## src/rtl/uart_pkg.sv

```systemverilog
// Shared UART definitions: receiver state encoding, oversample ratio and helpers.
// The PARITY state exists only when UART_RX16_PARITY_EN is defined.
package uart_pkg;

   localparam int unsigned OVERSAMPLE = 16;

   typedef enum logic [2:0] {
      ST_IDLE      = 3'd0,
      ST_START     = 3'd1,
      ST_DATA      = 3'd2,
`ifdef UART_RX16_PARITY_EN
      ST_PARITY    = 3'd3,
`endif
      ST_STOP      = 3'd4,
      ST_WAIT_IDLE = 3'd5
   } rx_state_t;

   // Clocks per oversample tick, truncated, never below one.
   function automatic int unsigned calc_divisor(input int unsigned clk_freq,
                                                input int unsigned baud);
      int unsigned div;
      div = clk_freq / (baud * OVERSAMPLE);
      return (div == 32'd0) ? 32'd1 : div;
   endfunction

   function automatic logic maj3(input logic a, input logic b, input logic c);
      return (a & b) | (a & c) | (b & c);
   endfunction

   function automatic logic even_parity(input logic [7:0] d);
      return ^d;
   endfunction

endpackage

```

## src/rtl/uart_baud_tick.sv

```systemverilog
// Free-running divider producing a one-cycle tick every DIV clocks (16x baud).
module uart_baud_tick #(
   parameter int unsigned DIV = 1
) (
   input  logic clk_i,
   input  logic rst_i,
   output logic tick_o
);

   localparam int unsigned   CW   = (DIV > 1) ? $clog2(DIV) : 1;
   localparam logic [CW-1:0] LAST = CW'(DIV - 1);

   logic [CW-1:0] cnt_q, cnt_d;
   logic          tick_q, tick_d;

   // Next-count and tick decode.
   always_comb begin
      if (cnt_q == LAST) begin
         cnt_d  = '0;
         tick_d = 1'b1;
      end else begin
         cnt_d  = cnt_q + CW'(1);
         tick_d = 1'b0;
      end
   end

   // Divider state.
   always_ff @(posedge clk_i) begin
      if (rst_i) begin
         cnt_q  <= '0;
         tick_q <= 1'b0;
      end else begin
         cnt_q  <= cnt_d;
         tick_q <= tick_d;
      end
   end

   assign tick_o = tick_q;

endmodule

```

## src/rtl/uart_rx16.sv

```systemverilog
// 16x-oversampled UART receiver with 2-of-3 bit voting and a one-deep output slot.
// Optional even parity bit enabled by defining UART_RX16_PARITY_EN.
module uart_rx16
   import uart_pkg::*;
#(
   parameter int unsigned CLK_FREQ = 100000000,
   parameter int unsigned BAUD     = 9600
) (
   input  logic       clk,
   input  logic       rst,
   input  logic       rx_serial_in,
   output logic [7:0] rx_data,
   output logic       rx_valid,
   input  logic       rx_ready,
   output logic       frame_err,
   output logic       overrun,
   output logic       parity_err
);

   localparam int unsigned DIV = calc_divisor(CLK_FREQ, BAUD);

   logic       tick_s;
   logic       sync1_q, sync1_d, sync2_q, sync2_d, prev_q, prev_d;
   rx_state_t  state_q, state_d;
   logic [3:0] sample_cnt_q, sample_cnt_d;
   logic [2:0] bit_cnt_q, bit_cnt_d;
   logic       v7_q, v7_d, v8_q, v8_d;
   logic [7:0] shift_q, shift_d;
   logic [7:0] rx_data_q, rx_data_d;
   logic       rx_valid_q, rx_valid_d;
   logic       frame_err_q, frame_err_d;
   logic       overrun_q, overrun_d;
   logic       load_s, vote_s, decide_s;
`ifdef UART_RX16_PARITY_EN
   logic       parity_err_q, parity_err_d;
`endif

   uart_baud_tick #(.DIV(DIV)) u_tick (
      .clk_i  (clk),
      .rst_i  (rst),
      .tick_o (tick_s)
   );

   // Frame FSM, sample bookkeeping and output slot next-state.
   always_comb begin
      sync1_d      = rx_serial_in;
      sync2_d      = sync1_q;
      prev_d       = sync2_q;
      state_d      = state_q;
      sample_cnt_d = sample_cnt_q;
      bit_cnt_d    = bit_cnt_q;
      v7_d         = v7_q;
      v8_d         = v8_q;
      shift_d      = shift_q;
      rx_data_d    = rx_data_q;
      rx_valid_d   = rx_valid_q & ~rx_ready;
      frame_err_d  = 1'b0;
      overrun_d    = 1'b0;
      load_s       = 1'b0;
      vote_s       = maj3(v7_q, v8_q, sync2_q);
      decide_s     = tick_s && (sample_cnt_q == 4'd9);
`ifdef UART_RX16_PARITY_EN
      parity_err_d = 1'b0;
`endif

      if (tick_s && (state_q != ST_IDLE) && (state_q != ST_WAIT_IDLE)) begin
         sample_cnt_d = sample_cnt_q + 4'd1;
         if (sample_cnt_q == 4'd7) v7_d = sync2_q; else v7_d = v7_q;
         if (sample_cnt_q == 4'd8) v8_d = sync2_q; else v8_d = v8_q;
      end else begin
         sample_cnt_d = sample_cnt_q;
      end

      case (state_q)
         ST_IDLE: begin
            if (prev_q && !sync2_q) begin
               state_d      = ST_START;
               sample_cnt_d = 4'd0;
               bit_cnt_d    = 3'd0;
            end else begin
               state_d = ST_IDLE;
            end
         end
         ST_START: begin
            if (decide_s) state_d = vote_s ? ST_IDLE : ST_DATA;
            else          state_d = ST_START;
         end
         ST_DATA: begin
            if (decide_s) begin
               shift_d   = {vote_s, shift_q[7:1]};
               bit_cnt_d = bit_cnt_q + 3'd1;
`ifdef UART_RX16_PARITY_EN
               if (bit_cnt_q == 3'd7) state_d = ST_PARITY;
`else
               if (bit_cnt_q == 3'd7) state_d = ST_STOP;
`endif
               else                   state_d = ST_DATA;
            end else begin
               state_d = ST_DATA;
            end
         end
`ifdef UART_RX16_PARITY_EN
         ST_PARITY: begin
            if (decide_s) begin
               parity_err_d = (vote_s != even_parity(shift_q));
               state_d      = ST_STOP;
            end else begin
               state_d = ST_PARITY;
            end
         end
`endif
         ST_STOP: begin
            if (decide_s) begin
               if (vote_s) begin
                  load_s  = 1'b1;
                  state_d = ST_IDLE;
               end else begin
                  frame_err_d  = 1'b1;
                  state_d      = ST_WAIT_IDLE;
                  sample_cnt_d = 4'd0;
               end
            end else begin
               state_d = ST_STOP;
            end
         end
         ST_WAIT_IDLE: begin
            // Counts consecutive high ticks; any low sample restarts the bit time.
            if (tick_s) begin
               if (!sync2_q) begin
                  sample_cnt_d = 4'd0;
               end else if (sample_cnt_q == 4'd15) begin
                  sample_cnt_d = 4'd0;
                  state_d      = ST_IDLE;
               end else begin
                  sample_cnt_d = sample_cnt_q + 4'd1;
               end
            end else begin
               state_d = ST_WAIT_IDLE;
            end
         end
         default: begin
            state_d      = ST_IDLE;
            sample_cnt_d = 4'd0;
            bit_cnt_d    = 3'd0;
         end
      endcase

      // A consume in the same cycle frees the slot for the new byte.
      if (load_s) begin
         if (rx_valid_q && !rx_ready) begin
            overrun_d = 1'b1;
         end else begin
            rx_data_d  = shift_q;
            rx_valid_d = 1'b1;
         end
      end else begin
         rx_data_d = rx_data_q;
      end
   end

   // State and output registers.
   always_ff @(posedge clk) begin
      if (rst) begin
         sync1_q      <= 1'b1;
         sync2_q      <= 1'b1;
         prev_q       <= 1'b1;
         state_q      <= ST_IDLE;
         sample_cnt_q <= 4'd0;
         bit_cnt_q    <= 3'd0;
         v7_q         <= 1'b1;
         v8_q         <= 1'b1;
         shift_q      <= 8'h00;
         rx_data_q    <= 8'h00;
         rx_valid_q   <= 1'b0;
         frame_err_q  <= 1'b0;
         overrun_q    <= 1'b0;
`ifdef UART_RX16_PARITY_EN
         parity_err_q <= 1'b0;
`endif
      end else begin
         sync1_q      <= sync1_d;
         sync2_q      <= sync2_d;
         prev_q       <= prev_d;
         state_q      <= state_d;
         sample_cnt_q <= sample_cnt_d;
         bit_cnt_q    <= bit_cnt_d;
         v7_q         <= v7_d;
         v8_q         <= v8_d;
         shift_q      <= shift_d;
         rx_data_q    <= rx_data_d;
         rx_valid_q   <= rx_valid_d;
         frame_err_q  <= frame_err_d;
         overrun_q    <= overrun_d;
`ifdef UART_RX16_PARITY_EN
         parity_err_q <= parity_err_d;
`endif
      end
   end

   assign rx_data   = rx_data_q;
   assign rx_valid  = rx_valid_q;
   assign frame_err = frame_err_q;
   assign overrun   = overrun_q;
`ifdef UART_RX16_PARITY_EN
   assign parity_err = parity_err_q;
`else
   assign parity_err = 1'b0;
`endif

endmodule
```

## config.mk

```make
export PLATFORM = ihp-sg13g2
export DESIGN_NAME = uart_rx16
export DESIGN_NICKNAME = d
export VERILOG_FILES = /design/src/rtl/uart_pkg.sv /design/src/rtl/uart_baud_tick.sv /design/src/rtl/uart_rx16.sv
export SDC_FILE = /design/constraint.sdc
export NUM_CORES = 1
export LEC_CHECK = 0
export BUFFER_PORTS_ARGS = -buffer_cell sg13g2_buf_2
export CORE_MARGIN = 20
export CORE_UTILIZATION = 59
export DETAILED_ROUTE_END_ITERATION = 12
export PLACE_DENSITY = 0.81
export SYNTH_ARGS = -nofsm -noshare
export SYNTH_HDL_FRONTEND = slang
export SYNTH_SLANG_ARGS = --single-unit
```

## constraint.sdc

```tcl
create_clock -name clk -period 1.59 [get_ports clk]
set_input_delay 0.159 -clock clk [delete_from_list [all_inputs] [get_ports clk]]
set_output_delay 0.159 -clock clk [all_outputs]
set_load 0.03 [all_outputs]
```

==> results.tsv <==
stage	metric	value	unit
outcome	status	finished, final reports clean	
clocking	post-cts-setup-buffers	0	
sta	worstMarginPinSlew	0.278	ns
sta	maxSlewViolCount	0	
routing	metal4_length	168	µm
grt	grt_pass1_wl	10100	µm
critical_path	start_kind	flop	
sta	hold_ws	0.0949	ns
grt	grtUsageTotal	0.0580	
clocking	cts_inserted_buffers	9	
yosys	synth_ff_type	dfrbpq_1	
clocking	insertion_delay	0.23	ns
die	initial_core_util	0.629	
power_and_ir_drop	powerDensity	436	mW/mm²
grt	grt_max_degree	9	
yosys	synthSimpleGateAreaFrac	0.247	
critical_path	worst_setup_path_end_kind	flop	
routing	wl_metal2	3340	µm
yosys	synth_mux_area_frac	0.0479	
yosys	synth_area_leaders	dfrbpq_1 (53%), mux2_1 (4.8%), nand2_1 (4.7%)	
yosys	synth-seq-cells	45	
clocking	htree_levels	3	
critical_path	critPathKind	flop to flop	
die	tap_cells	0	
yosys	ys_warn_count	1	
power_and_ir_drop	ir_worst_vdd	2.14	mV
yosys	syn_area	0.00417	mm²
grt	grt_overflow	0	
critical_path	path_max_fanout	8	
power_and_ir_drop	p_sw	291	µW
clocking	cts-root-buf	buf_4	
routing	wire_per_inst	19.7	µm
sta	tns	0	ns
sta	fmax	719	MHz
yosys	netlist.top_cell.by_area	dfrbpq_1	
routing	drt_iter0_drc	69	
sta	final.min_clock_period	1.39	ns
yosys	syn_inst	239	
power_and_ir_drop	p_sw_frac	0.142	
sta	fanout_violations	0	
finish	final_cell_mix	dfrbpq_1 (45), tiehi (45), nand2_1 (27)	
clocking	cts.path.max_buffers	2	
yosys	avgSynthCellArea	17.4	µm²
finish	antenna_cells	0	
die	dieArea	0.0154	mm²
sta	fin_skew	0.00460	ns
hold_path	min_path_type	input pin to flop	
clocking	ctsHoldBuffers	0	
placed_design	port_buffers	14	
finish	drive_gt1_frac	0.0841	
routing	wl_metal3	2550	µm
grt	grt_pass1_vias	1695	
grt	antenna_found_initial	0	
sta	fin_crit_sh	0.874	
clocking	cts.repair.resized	0	
die	die-height	124	µm
power_and_ir_drop	internal_power	1.75	mW
routing	via_per_inst	5.49	
yosys	synth_compound_area_frac	0.0853	
yosys	synth.distinct_cells	32	
critical_path	worst_ep_required_time	1.68	ns
finish	area_delta_synth_final	12.7	%
placed_design	gp_congestion	0.473	
die	core-area	0.00663	mm²
sta	rsz0062_at_grt	false	
yosys	synth_comb_area_leader	simple AND/OR/NAND/NOR gates	
power_and_ir_drop	p_comb_frac	0.028	
yosys	yosysSeqAreaShare	0.529	
power_and_ir_drop	p_leak	140	nW
sta	setup_violations	0	
placed_design	hpwl	4600	µm
power_and_ir_drop	pwr-share-seq	0.748	
clocking	cts_tree	built	
routing	routed_wl	6100	µm
die	ioPinCount	16	
job	drv_cap	0	
routing	vias	1697	
clocking	clk_pin_slew	0.05	ns
critical_path	arrival	1.48	ns
die	row_count	21	
yosys	synth_top_cell_area_share	0.529	
power_and_ir_drop	pwr-share-clk	0.224	
sta	slew_headroom	0.889	
routing	dr.pass1.iters	4	
die	die_x	124	µm
finish	fin_nets	312	
sta	hold_viol	0	
yosys	synth_xor_area_frac	0.0418	
routing	ant_nets	0	
routing	drcViolationCount	0	
clocking	cts_num_sinks	45	
## final timing paths
| path | start | end | slack (ns) | cells after the start |
|---|---|---|---|---|
| worst max-delay path | sample_cnt_q[0] | shift_q[4] | 0.20 | 7 |
| worst min-delay path | rx_serial_in | sync1_q | 0.09 | 2 |
| worst max register to register | sample_cnt_q[0] | shift_q[4] | 0.20 | 7 |
| worst min register to register | sync1_q | prev_d | 0.29 | 1 |
## sequential cells by signal, summed over array words and instances, names as in the netlist
name           flops
rx_data            8
u_tick.cnt_q      10
overrun            1
state_q            3
prev_q             1
v7_q               1
u_tick.tick_o      1
sample_cnt_q       4
sync1_q            1
rx_valid           1
frame_err          1
v8_q               1
bit_cnt_q          3
prev_d             1
shift_q            8
## power groups by stage
stage | sequential (mW) | clock, mW | combinational, mW
final | 1.53 | 0.459 | 0.0573
after global routing | 1.53 | 0.514 | 0.0654
after CTS | 1.53 | 0.472 | 0.0553
after detailed placement | 1.55 | 0 | 0.0552
after global placement | 1.55 | 0 | 0.0540
after floorplan | 1.55 | 0 | 0.0481
## metrics by stage
| step | power [mW] | instance area, µm² | setup slack, ns | instances | util |
|---|---|---|---|---|---|
| 4_1_cts | 2.06 | 4700 | 0.216 | 309 | 0.708 |
| 3_5_place_dp | 1.60 | 4550 | 0.242 | 297 | 0.686 |
| 6_report | 2.05 | 4700 | 0.200 | 309 | 0.708 |
| 5_1_grt | 2.11 | 4700 | 0.120 | 309 | 0.708 |
| 3_3_place_gp | 1.60 | 4550 | 0.292 | 297 | 0.686 |
| 2_1_floorplan | 1.60 | 4490 | 0.485 | 283 | - |
## critical path, cell delays in order (launching register included)
cell	delay [ns]
dfrbpq_1	0.25
and2_2	0.15
and3_1	0.13
buf_1	0.16
and3_1	0.19
buf_1	0.18
nand2_1	0.09
a21oi_1	0.10
## Yosys cell counts (5+ instances only)
library cell and n:
xor2_1 7, nand2b_1 8, o21ai_1 8, nor2_1 22
nand3_1 8, or2_1 8, nand4_1 5, nand2_1 27
nor3_1 6, buf_1 8, a21oi_1 18, xnor2_1 5
mux2_1 11, dfrbpq_1 45, nor2b_1 13
## routing by layer
metal | global-route usage | share of wire | vias up
Metal1 | - | - | 940
Metal2 | 0.153 | 0.55 | 732
Metal3 | 0.0873 | 0.42 | 23
Metal4 | 0.000302 | 0.028 | 2
Metal5 | 0 | 0.0056 | -
## cell families (layout without fill, tap and decap cells)
group | after synthesis | in the layout
AO/OA/AOI/OAI | 35 | 35
XOR/XNOR | 12 | 12
buffers and inverters | 18 | 44
flip-flops | 45 | 45
multiplexers | 11 | 11
other | 2 | 46
AND/OR/NAND/NOR | 116 | 116
## layout make-up
| type | instances | area [µm²] |
|---|---|---|
| flip-flops and latches | 45 | 2200 |
| fillers | 312 | 1930 |
| multi-input cells | 174 | 1760 |
| repair buffers | 28 | 229 |
| tie cells | 46 | 334 |
| inverters | 4 | 21.8 |
| clock inverters | 3 | 16.3 |
| clock buffers | 9 | 131 |
Note: power is estimated with default switching activity, not from simulation.
